==> config.mk <==
export PLATFORM = asap7
export DESIGN_NAME = pat_pc_sequencer
export DESIGN_NICKNAME = d
export VERILOG_FILES = /design/src/rtl/pat_pc_sequencer.sv
export SDC_FILE = /design/constraint.sdc
export NUM_CORES = 1
export LEC_CHECK = 0
export ABC_CLOCK_PERIOD_IN_PS = 522
export BUFFER_PORTS_ARGS = -buffer_cell BUFx2_ASAP7_75t_R
export CAP_MARGIN = 5
export CORE_AREA = 3 3 13.2 17.5
export CORNER = BC
export DETAILED_ROUTE_END_ITERATION = 7
export DIE_AREA = 0 0 16.2 20.5
export PLACE_DENSITY = 0.8
export SLEW_MARGIN = 20
export SYNTH_ARGS = -nofsm -noshare
export SYNTH_HDL_FRONTEND = slang
export SYNTH_SLANG_ARGS = --single-unit
==> constraint.sdc <==
# times in ps, capacitances in fF
create_clock -name clk -period 522 [get_ports clk]
set_input_delay 26.1 -clock clk [delete_from_list [all_inputs] [get_ports clk]]
set_output_delay 26.1 -clock clk [all_outputs]
set_load 0.5 [all_outputs]
==> src/rtl/pat_pc_sequencer.sv <==
// Program counter and hardware return-address stack for the pat processor.
// Registered next-PC selection with condition-gated branch/call/return, stall and sticky errors.
module pat_pc_sequencer #(
  parameter int unsigned i_adr_width     = 10,
  parameter int unsigned offset_width    = 8,
  parameter int unsigned stack_depth     = 8,
  parameter int unsigned stack_ptr_width = 3,
  parameter int unsigned reset_vector    = 0
) (
  input  logic                       clk,
  input  logic                       reset,
  input  logic                       stall,
  input  logic                       op_bf,
  input  logic                       op_bb,
  input  logic                       op_call,
  input  logic                       op_return,
  input  logic                       cond_true,
  input  logic [offset_width-1:0]    offset,
  input  logic                       err_clr,
  output logic [i_adr_width-1:0]     pc,
  output logic [stack_ptr_width:0]   depth,
  output logic                       stack_full,
  output logic                       stack_empty,
  output logic                       overflow_err,
  output logic                       underflow_err
);

  localparam int unsigned AW = i_adr_width;
  localparam int unsigned DW = stack_ptr_width + 1;
  localparam int unsigned PW = stack_ptr_width;

  typedef enum logic [2:0] {
    SEL_NONE,
    SEL_RET,
    SEL_CALL,
    SEL_BF,
    SEL_BB
  } op_sel_t;

  op_sel_t          op_sel_c;
  logic [AW-1:0]    pc_inc_c;
  logic [AW-1:0]    off_ext_c;
  logic [AW-1:0]    ret_addr_c;
  logic [PW-1:0]    top_idx_c;
  logic             is_full_c;
  logic             is_empty_c;

  logic [AW-1:0]    pc_next;
  logic [DW-1:0]    depth_next;
  logic             full_next;
  logic             empty_next;
  logic             ovf_next;
  logic             unf_next;
  logic             push_c;

  logic [AW-1:0]    stack_mem [stack_depth];

  // Fixed-priority strobe decode: return > call > branch forward > branch backward.
  always_comb begin
    op_sel_c = SEL_NONE;
    if (op_return)    op_sel_c = SEL_RET;
    else if (op_call) op_sel_c = SEL_CALL;
    else if (op_bf)   op_sel_c = SEL_BF;
    else if (op_bb)   op_sel_c = SEL_BB;
  end

  assign pc_inc_c   = pc + AW'(1);
  assign off_ext_c  = AW'(offset);
  assign top_idx_c  = PW'(depth - DW'(1));
  assign ret_addr_c = stack_mem[top_idx_c];
  assign is_full_c  = (depth == DW'(stack_depth));
  assign is_empty_c = (depth == '0);

  // Next-state selection; errors are cleared first so a same-cycle event wins.
  always_comb begin
    pc_next    = pc_inc_c;
    depth_next = depth;
    ovf_next   = overflow_err;
    unf_next   = underflow_err;
    push_c     = 1'b0;

    if (stall) begin
      pc_next = pc;
    end else begin
      if (err_clr) begin
        ovf_next = 1'b0;
        unf_next = 1'b0;
      end
      if (cond_true) begin
        case (op_sel_c)
          SEL_RET: begin
            if (is_empty_c) begin
              unf_next = 1'b1;
            end else begin
              pc_next    = ret_addr_c;
              depth_next = depth - DW'(1);
            end
          end
          SEL_CALL: begin
            if (is_full_c) begin
              ovf_next = 1'b1;
            end else begin
              push_c     = 1'b1;
              pc_next    = pc + off_ext_c;
              depth_next = depth + DW'(1);
            end
          end
          SEL_BF:   pc_next = pc + off_ext_c;
          SEL_BB:   pc_next = pc - off_ext_c;
          default:  pc_next = pc_inc_c;
        endcase
      end
    end

    full_next  = (depth_next == DW'(stack_depth));
    empty_next = (depth_next == '0);
  end

  always_ff @(posedge clk or negedge reset) begin
    if (!reset) begin
      pc            <= AW'(reset_vector);
      depth         <= '0;
      stack_full    <= 1'b0;
      stack_empty   <= 1'b1;
      overflow_err  <= 1'b0;
      underflow_err <= 1'b0;
    end else begin
      pc            <= pc_next;
      depth         <= depth_next;
      stack_full    <= full_next;
      stack_empty   <= empty_next;
      overflow_err  <= ovf_next;
      underflow_err <= unf_next;
    end
  end

  // Return-address storage; contents are don't-care until pushed.
  always_ff @(posedge clk) begin
    if (push_c) begin
      stack_mem[depth[PW-1:0]] <= pc_inc_c;
    end
  end

endmodule

---- Yosys cells after proc, flatten, opt, wreduce, memory -nomap -nowiden ----
Memories as Yosys holds them, arrays and structs flattened.
Cells that the tools add are included.
cells by class
  add/sub/neg operators ................... 5
  mux-type cells .......................... 27
  equality and inequality tests ........... 6
  reductions and logical operators ........ 2
operators by type and width
  kind                   count
  $pmux 10 s4            1
  $mux 10                3
  $mux 4                 4
  $mux 1                 14
  $mux 3                 4
  $add 10x1->10 const B  1
  $add 10x8->10          1
  $sub 10x8->10          1
  $eq 4x4->1 const B     2
  $logic_not 4->1        2
  $pmux 4 s2             1
  $eq 3x2->1 const B     2
  $add 4x1->4 const B    1
  $sub 4x1->4 const B    1
  $eq 3x1->1 const B     1
  $eq 3x3->1 const B     1
word-level totals
  register bits after elaboration ......... 18
  bits of input ports ..................... 17
  RAM bits ................................ 80
  logic and storage cells ................. 47
  output and inout port bits .............. 18
  memories ................................ 1
memory list
  name       words  width  read ports  clocked after Yosys merged registers in  write ports  line  source
  stack_mem  8      10     1           0                                        1            56    logic [AW-1:0] stack_mem [stack_depth];

---- Logic depth before layout (Yosys ltp) ----
Gate-level depths: netlist of run 1.
  word-level depth ........................ 10
  depth in mapped cells ................... 11

---- Worst setup path before layout of run 1 ----
Ideal clock, no wire load.
  path type ............................... reg2reg
  start point ............................. register pc[0]
  end point ............................... register pc[9]
  cell stages (with the launch flop) ...... 12
  setup time .............................. 5.7 ps
  required time ........................... 516.3 ps
  setup slack ............................. 253.1 ps
  arrival ................................. 263.2 ps
  clock period less this slack ............ 268.9 ps
  path through ............................ DFFASRHQNx1 BUFx6f BUFx2 AND2x2 FAx1 INVx1 MAJx2 MAJx2 OA211x2 OA211x2 OA211x2 AO221x1
between the ends
  longest elaborated chain between the ends .. 4
RTL lines
  element                                                line          source
  start, declared                                        20            output logic [i_adr_width-1:0] pc,
  start signal, assigned                                 121           pc <= AW'(reset_vector);
  start signal, assigned                                 128           pc <= pc_next;
  $add 10x8->10 / $add 10x1->10 (equally long branches)  104, 108, 67
  $mux 10, on equally long branches                      100, 92
  $pmux 10 s4                                            90            case (op_sel_c)
  $mux 10 *                                              89            if (cond_true) begin
Every way passes the cells marked *; elsewhere a longest branch is shown, timed or not.
A chain may end at the register's enable or synchronous reset.

---- Final worst setup path of run 1 ----
  start point ............................. register depth[1]
  end point ............................... register pc[7]
between the ends
  longest elaborated chain between the ends .. 5
RTL lines
  element                 line  source
  start, declared         21    output logic [stack_ptr_width:0] depth,
  start signal, assigned  129   depth <= depth_next;
  $sub 4x1->4             --
  $mem_v2 8x10            --
  $mux 10                 92    if (is_empty_c) begin
  $pmux 10 s4 *           90
  $mux 10 *               89
Marks and branches as above.

==> results of run 1 <==
[repair_timing]
action,CTS,global route
gates resized for setup,0,0
hold buffers,5,0
setup buffers,0,0
endpoints found under the hold margin,20,0
[flip-flops by register name, indices dropped and copies added, names as in the netlist]
register / cells
stack_full: 1
stack_empty: 1
overflow_err: 1
pc: 10
underflow_err: 1
depth: 4
stack_mem: 80
[report_power, final]
| group | switching (uW) | total [uW] | internal, uW |
|---|---|---|---|
| Clock | 97.7 | 157 | 59.5 |
| Sequential | 138 | 630 | 492 |
| Combinational | 419 | 903 | 483 |
| Total | 655 | 1690 | 1040 |
[final timing paths]
| check | cells past startpoint | slack [ps] | to | start |
|---|---|---|---|---|
| max | 8 | 141 | pc[7]$_DFFE_PN0N_ | depth[1]$_DFF_PN0_ |
| min | 4 | 1 | stack_empty$_DFF_PN1_ | reset |
| max reg2reg | 8 | 141 | pc[7]$_DFFE_PN0N_ | depth[1]$_DFF_PN0_ |
| min reg2reg | 2 | 46 | stack_mem[2][1]$_DFFE_PP_ | stack_mem[2][1]$_DFFE_PP_ |
| max in group asynchronous | 5 | 471 | depth[3]$_DFF_PN0_ | reset |
| min in group clk | 4 | 2 | overflow_err$_DFFE_PN0N_ | err_clr |
[metrics by stage]
step	area (sq um)	worst slack [ps]	util, %
after floorplan	86.28	253.1	-
after global placement	88.27	161.6	61.93
after detailed placement	88.27	156.3	61.93
after CTS	90.18	151.7	63.27
after global routing	90.18	132.1	63.27
final	90.18	141.0	63.27
[layer usage]
metal | vias to the layer above | share of wire (%)
M1 | 2356 | -
M2 | 3484 | 34
M3 | 398 | 55
M4 | 44 | 8.8
M5 | 0 | 2.8
M6 | 0 | 0
M7 | - | 0
[cell families after synthesis]
group           share of synthesized area (%)
compound gates                          29.98
xor+xnor                                5.250
flops                                   35.25
fa+ha+maj                               1.704
buf+inv                                 6.528
other cells                           0.05113
simple gates                            21.24
[cell usage in the layout (no fill, tap or decap), drive strengths merged, types with 3 or more instances in the layout]
cell type	synthesis	final
AND2	35	35
AND3	19	19
AND4	6	6
AO21	99	99
AO22	12	12
AO221	14	14
AO222	3	3
AO32	10	10
AOI21	7	7
BUF	48	52
DFFASRHQN	18	18
DFFHQN	80	80
INV	45	48
MAJ	8	8
NAND2	24	24
NOR2	78	78
OA21	34	34
OA211	15	15
OA22	9	9
OA222	8	8
OAI21	7	7
OAI22	6	6
OR2	11	11
OR3	17	17
OR4	6	6
TIEHI	1	18
XNOR2	23	23
XOR2	5	5
[layout make-up]
| type | instances | area (sq um) |
|---|---|---|
| clock inverter | 3 | 0.2770 |
| tie | 18 | 0.7873 |
| tap | 104 | 3.033 |
| timing repair buffer | 40 | 2.931 |
| clock buffer | 12 | 1.268 |
| sequential | 98 | 30.15 |
| inverter | 45 | 1.968 |
| fill | 754 | 52.36 |
| multi-input combinational | 470 | 49.76 |
[critical path, stage by stage (launching register included)]
cell,delay (ps)
DFFASRHQNx1,42
BUFx3,35
INVx1,61
NAND2x1,85
OA222x2,50
NOR2x1,11
AO222x2,31
OR4x1,26
AO221x1,21
==> metrics.yaml, run 1 <==
cts:
  clkLatencyLatePin_ps: 50
  clock_path_buffers: 2
  htreeDepth: 3
  cts.sinks: 98
  cts_root_buffer: "BUFx4"
  cts_buffers: 9
  cts_tree: "done"
  clk_pin_slew_ps: 25
sta:
  finClkSkew_ps: 4.643
  finalMaxSlewViolations: 0
  max_freq_ghz: 2.625
  relSlewSlack_pct: 51.56
  worst_pin_slew_ps: 155.0
  fin_tns_setup_ps: 0
  rsz0062_at_grt: "false"
  hold_violations: 0
  fin_crit_ps: 381.0
  finalSetupViolations: 0
  fin_crit_sh_pct: 72.98
  hold_ws_ps: 0.9647
yosys:
  synth_common_cells: "AO21x1, DFFHQNx1, NOR2x1"
  syn_area_sq_um: 85.54
  synthArstFlopShare_pct: 18.37
  synth_cell_types: 41
  synthCells: 662
  synth_warnings: 1
  synth.most_common_cell: "AO21x1"
  synth_ff_type: "DFFHQNx1"
  synth_seq_cells: 98
  yosys-top-cells-area: "DFFHQNx1, AO21x1, DFFASRHQNx1"
  synthDominantCellAreaShare_pct: 27.27
  seq_area_frac_synth_pct: 35.25
  avgSynthCellArea_sq_um: 0.1292
  synth_largest_area_cell: "DFFHQNx1"
detailed_routing:
  drc: 0
  viasPerCell: 7.952
  drtIter0Drc: 240
  drt_wl_total_um: 1985
  ant_nets: 0
  wl_m3_um: 1085
  vias: 6282
  wl_m4_um: 174
  first_pass_iters: 4
  wl_per_cell_um: 2.513
  m2_length_um: 670
floorplan:
  placementRows: 52
  die_w_um: 16.20
  core-area_sq_um: 142.5
  num_io_pins: 35
  die_area_sq_um: 332.1
  die_h_um: 20.50
  initial_core_util_pct: 60.01
job:
  cap_viol_max_count: 0
global_route:
  grtUsagem4_pct: 1.665
  gr-max-usage-layer: "M3"
  grtUsagem3_pct: 16.17
  grt_util_m2_pct: 14.07
  grt_max_degree: 35
  grt_overflow_total: 0
  grt_pass1_wl_um: 3034
  grt_pass1_vias: 5724
  grt.total_usage_pct: 7.032
worst_setup_path:
  crit_arrival_ps: 426
  path_class: "reg2reg"
  crit_required_ps: 567
  path_max_fanout: 34
  endpoint_kind: "register"
  cp-start-kind: "register"
finish:
  drive_gt1_share_pct: 30.76
  area_delta_synth_final_pct: 5.420
  nets: 701
  n_antenna_cell: 0
  final_cells: 790
run_status:
  outcome: "finished clean"
pwr:
  p_per_area_nw_per_um2: 18740
  ir_drop_uv: 5082
  finalPower_uw: 1690
  leakagePower_uw: 0.05195
placed_design:
  numPortBuffers: 34
  dp.cells: 770
  globalplace.congestion: 0.5651
  hpwl_um: 1462
min_path:
  hold_class: "in2async"
(Power assumes the default switching activity.)
==> run 2: changes to the inputs <==
ABC_CLOCK_PERIOD_IN_PS = 390   (was 522)
clock period = 390 ps   (was 522 ps; I/O delays follow)
==> run 2 against run 1 <==
Sequential share of layout area fell by 0.52 points. Critical path depth increased by 2. Sequential cell count is the same. First-iteration DRC count decreased by 3.3%. Via count up 1.3%. Core utilization up 0.99 points. Sequential power up 33%. Cell area rose by 1.6%. Clock skew up 0.55 ps. Total power up 38%. Largest power group unchanged. Highest routed layer unchanged.
==> metrics.yaml, run 2 (synthesized netlist as in run 1, its figures left out) <==
worst_setup_path:
  critPathLaunch: "pc[0]$_DFFE_PN0N_"
  reg2reg_to: "pc[8]$_DFFE_PN0N_"
  crit_required_ps: 427
  path_max_fanout: 17
  r2r_slack_ps: 77
  crit_arrival_ps: 350
  crit_buf_inv: 2
  r2r_cells: 10
  critPathTopFamily: "compound AO/OA/AOI/OAI gates"
  crit_chain: "INVx1 -> AND2x2 -> FAx1 -> INVx1 -> AO22x1 -> OA21x2 -> OA21x2 -> XNOR2x2 -> AO221x1 -> OA31x2"
  critPathMaxStageDelay_ps: 84
  cp-start-kind: "register"
  path_class: "reg2reg"
  endpoint_kind: "register"
  crit_slowest_cell: "DFFASRHQNx1"
  timing.rr.start: "pc[0]$_DFFE_PN0N_"
cts:
  clkLatencyLatePin_ps: 51
  clock_path_buffers: 2
  cts.sinks: 98
  htreeDepth: 3
  cts_root_buffer: "BUFx4"
  cts_tree: "done"
  clk_pin_slew_ps: 24
  cts_buffers: 9
  cts_resized: 0
pwr:
  ir_drop_uv: 7156
  p_per_area_nw_per_um2: 25450
  leakagePower_uw: 0.05337
finish:
  area_delta_synth_final_pct: 7.073
  nets: 710
  final_cell_mix: "AO21x1, DFFHQNx1, NOR2x1, INVx1, BUFx2"
  largest_reg_flops: 80
  n_antenna_cell: 0
  final_common_cell: "AO21x1"
  fill_cells: 735
  regArea_sq_um: 30.15
  multi_input_comb_area_sq_um: 49.76
  drive_gt1_share_pct: 31.75
  final_cells: 800
placed_design:
  hpwl_um: 1449
  globalplace.congestion: 0.6067
  dp_slack_ps: 85.96
  numPortBuffers: 34
  dp.cells: 776
detailed_routing:
  first_pass_iters: 4
  wl_m3_um: 1049
  wl_m4_um: 191
  ant_nets: 0
  drc: 0
  top_layer_used: "M5"
  m2_length_um: 676
  vias: 6366
  wl_per_cell_um: 2.456
  drt_wl_total_um: 1965
  drtIter0Drc: 232
  viasPerCell: 7.958
min_path:
  min_from: "cond_true"
  hold_class: "in2reg"
  min_to: "depth[1]$_DFF_PN0_"
  min_path_cells: 3
global_route:
  grt_max_degree: 21
  grt_overflow_total: 0
  grt_pass1_vias: 5763
  grt.total_usage_pct: 6.974
  grt_pass1_wl_um: 3038
floorplan:
  initial_core_util_pct: 60.01
  placementRows: 52
  num_io_pins: 35
  die_w_um: 16.20
  die_h_um: 20.50
  die_area_sq_um: 332.1
  core-area_sq_um: 142.5
run_status:
  outcome: "finished clean"
sta:
  rsz0062_at_grt: "false"
  fin_tns_setup_ps: 0
  worst_pin_slew_ps: 149.1
  fin_crit_ps: 312.6
  fin_crit_sh_pct: 80.15
  max_freq_ghz: 3.199
  relSlewSlack_pct: 53.40
  finalMaxSlewViolations: 0
  hold_ws_ps: 5.798
  hold_violations: 0
  finalSetupViolations: 0
  setup_ws_ps: 77.41
  finClkSkew_ps: 5.197
job:
  cap_viol_max_count: 0
run 2: cell types whose count changed in the layout (fill, tap and decap cells not counted):
| cell | delta |
|---|---|
| BUFx4f | -3 |
| BUFx3 | +6 |
| BUFx2 | +4 |
| INVx3 | +1 |
| BUFx24 | +2 |
run 2: area by class of cell:
cell class,count,area share (%)
clock buffers,12,2.038
clock inverters,4,0.3820
inverters,45,2.149
multi-input cells,470,54.33
flip-flops and latches,98,32.92
well taps,104,3.311
tie cells,18,0.8596
repair buffers,49,4.011
run 2: per-layer routing:
metal / track usage [%] / vias up
M7: 0 / -
M6: 0 / 0
M5: 1.558 / 0
M4: 1.383 / 47
M3: 15.74 / 460
M2: 14.64 / 3484
M1: - / 2375
run 2: power breakdown:
group          total (uW)  internal, uW  switching, uW
Combinational        1220           655            566
Clock                 272           134            138
Sequential            838           659            179
run 2: what timing repair did:
| action | CTS | global route |
|---|---|---|
| setup buffers | 0 | 0 |
| hold endpoints to repair | 26 | 0 |
| hold buffers | 8 | 0 |
run 2: worst max-delay path by stage:
stage | to | slack, ps | cells past startpoint
global placement | pc[7]$_DFFE_PN0N_ | 91 | 8
floorplan | pc[9]$_DFFE_PN0N_ | 121 | 11
CTS | pc[8]$_DFFE_PN0N_ | 81 | 10
detailed placement | pc[8]$_DFFE_PN0N_ | 86 | 10
global route | pc[8]$_DFFE_PN0N_ | 69 | 10
finish | pc[8]$_DFFE_PN0N_ | 77 | 10
run 2: metrics by stage:
| step | power (uW) | cell area (sq um) | utilization (%) |
|---|---|---|---|
| floorplan | 1904 | 86.28 | - |
| global placement | 2047 | 88.79 | 62.30 |
| detailed placement | 2056 | 88.79 | 62.30 |
| CTS | 2322 | 91.59 | 64.26 |
| global route | 2395 | 91.59 | 64.26 |
| finish | 2331 | 91.59 | 64.26 |
run 2: worst min-delay path, stage by stage:
cell    delay, ps
BUFx2          11
BUFx2          18
AO32x1         21
==> run 3: changes to the inputs <==
ABC_AREA = 1   (was unset)
ABC_CLOCK_PERIOD_IN_PS = 295   (was 390)
CORE_AREA = 3 3 13.5 17.8   (was 3 3 13.2 17.5)
DIE_AREA = 0 0 16.5 20.8   (was 0 0 16.2 20.5)
clock period = 295 ps   (was 390 ps; I/O delays follow)
==> run 3 against run 2 <==
Sequential cell count stayed put. Global-route usage shrank 0.75 points. Largest cell class unchanged. Total power is 25% higher. Cell count rose by 7.9%. Register-to-register slack worse by 51 ps. Largest power group unchanged. Sequential power grew 17%.
==> metrics.yaml, run 3 <==
global_route:
  grt.total_usage_pct: 6.228
  grt_pass1_wl_um: 2838
  grt_max_degree: 23
  grt_overflow_total: 0
  grt_pass1_vias: 5703
sta:
  fin_tns_setup_ps: 0
  hold_violations: 0
  finClkSkew_ps: 4.584
  fin_crit_sh_pct: 91.07
  worst_pin_slew_ps: 80.39
  finalMaxSlewViolations: 0
  finalSetupViolations: 0
  fin_crit_ps: 268.7
  max_freq_ghz: 3.722
  relSlewSlack_pct: 74.88
  rsz0062_at_grt: "false"
pwr:
  p_per_area_nw_per_um2: 30000
  leakagePower_uw: 0.05593
  ir_drop_uv: 11750
yosys:
  synthCells: 705
  synth_common_cells: "NOR2x1, DFFHQNx1, INVx1"
  avgSynthCellArea_sq_um: 0.1272
  synth_warnings: 1
  synth.most_common_cell: "NOR2x1"
  synth_ff_type: "DFFHQNx1"
  syn_area_sq_um: 89.68
  synthArstFlopShare_pct: 18.37
  synth_seq_cells: 98
  synth_cell_types: 42
  synth_largest_area_cell: "DFFHQNx1"
  seq_area_frac_synth_pct: 33.62
  yosys-top-cells-area: "DFFHQNx1, NOR2x1, DFFASRHQNx1"
  synthDominantCellAreaShare_pct: 26.01
detailed_routing:
  vias: 6014
  first_pass_iters: 4
  drtIter0Drc: 101
  drt_wl_total_um: 1748
  drc: 0
  wl_per_cell_um: 2.025
  ant_nets: 0
  viasPerCell: 6.969
job:
  cap_viol_max_count: 0
worst_setup_path:
  critPathTopFamily: "flip-flops"
  endpoint_kind: "register"
  cp.depth: 8
  crit_required_ps: 333
  cp-start-kind: "register"
  path_max_fanout: 11
  r2r_cells: 8
  path_class: "reg2reg"
  crit_arrival_ps: 307
  critPathMaxStageDelay_ps: 74
  crit_chain: "AND2x2 -> NOR2x2 -> INVx1 -> OA22x2 -> AOI221x1 -> OAI21x1 -> AOI22x1 -> BUFx2"
  r2r_slack_ps: 26
  crit_buf_inv: 2
  crit_slowest_cell: "DFFASRHQNx1"
floorplan:
  initial_core_util_pct: 59.82
  core-area_sq_um: 149.9
  num_io_pins: 35
  die_area_sq_um: 343.2
  die_w_um: 16.50
  placementRows: 53
  die_h_um: 20.80
placed_design:
  globalplace.congestion: 0.6037
  hpwl_um: 1398
  numPortBuffers: 34
finish:
  area_delta_synth_final_pct: 7.884
  largest_reg_flops: 80
  drive_gt1_share_pct: 28.93
  final_common_cell: "NOR2x1"
  n_antenna_cell: 0
  post-route-util_pct: 64.54
  nets: 771
  final_cell_mix: "NOR2x1, DFFHQNx1, INVx1, AO21x1, BUFx2"
cts:
  postCtsSetupBuffers: 0
  clk_pin_slew_ps: 25
  clkLatencyLatePin_ps: 51
  htreeDepth: 3
  cts_root_buffer: "BUFx4"
  clock_path_buffers: 2
  cts.sinks: 98
  cts_tree: "done"
  cts_buffers: 9
min_path:
  hold_class: "in2async"
run_status:
  outcome: "finished clean"
-- run 3: cell count changes after synthesis, moves of 14 or more --
cell     delta
OAI21x1    +28
XNOR2x2    -19
NAND2x1    +21
AOI21x1    +25
NOR2x1     +38
AO21x2     +31
INVx1      +28
AND2x2     -20
OA211x2    -14
AO21x1     -39
OR3x1      -16
BUFx2      -23
-- run 3: repair_timing --
action                                 in CTS  in global routing
resized for setup                           0                  0
endpoints found under the hold margin      27                  0
hold buffers                               12                  0
-- run 3: per-stage QoR --
step	instance area, sq um	std cells	total power [uW]	worst slack, ps	hold slack, ps
6_report	96.75	863	2903	26.34	1.846
5_1_grt	96.75	863	3005	19.90	2.441
4_1_cts	96.75	863	2904	28.22	1.208
3_5_place_dp	93.33	835	2607	36.53	23.69
3_3_place_gp	93.33	835	2589	36.82	23.26
2_1_floorplan	90.43	722	2419	55.34	-11.04
-- run 3: tightest hold or removal path, cell delays in order --
cell and delay [ps]:
BUFx2 10, BUFx2 11, BUFx2 12, BUFx2 32
-- run 3: worst paths after layout --
| check | startpoint | end |
|---|---|---|
| worst max register to register | depth[0]$_DFF_PN0_ | pc[1]$_DFFE_PN0N_ |
| worst min register to register | stack_mem[0][8]$_DFFE_PP_ | stack_mem[0][8]$_DFFE_PP_ |
| max in group asynchronous | reset | stack_empty$_DFF_PN1_ |
| worst max-delay path | depth[0]$_DFF_PN0_ | pc[1]$_DFFE_PN0N_ |
| worst min-delay path | reset | depth[3]$_DFF_PN0_ |
| min in group clk | cond_true | pc[6]$_DFFE_PN0N_ |
-- run 3: where the power goes --
group / leakage (uW) / total (uW) / internal, uW / switching [uW]
clock: 0.00139 / 302 / 99.0 / 203
sequential: 0.0130 / 977 / 805 / 173
combinational: 0.0415 / 1620 / 733 / 891
-- run 3: logic make-up (layout without fill, tap and decap cells) --
family          Yosys count  in the layout  share of synthesized area, %
simple gates            208            208                         22.06
compound gates          249            249                         31.07
xor+xnor                 22             22                         3.934
flops                    98             98                         33.62
other cells               1             18                       0.04877
fa+ha+maj                 3              3                        0.6015
buf+inv                 124            159                         8.665
-- run 3: area by class of cell --
class	count	area, sq um
multi-input combinational	482	51.72
timing repair buffer	60	4.636
tap	106	3.091
sequential	98	30.15
clock inverter	7	1.633
inverter	83	3.820
fill	786	53.16
clock buffer	9	0.9185
tie	18	0.7873
-- run 3: layer usage --
| metal | routed length [um] | vias to the layer above | share of wire (%) | global-route usage [%] |
|---|---|---|---|---|
| M3 | 962 | 238 | 55 | 14.18 |
| M4 | 106 | 50 | 6.1 | 1.123 |
| M7 | 0 | - | 0 | 0 |
| M1 | - | 2397 | - | - |
| M2 | 620 | 3327 | 35 | 12.68 |
| M5 | 58 | 2 | 3.3 | 1.723 |
| M6 | 0 | 0 | 0 | 0 |
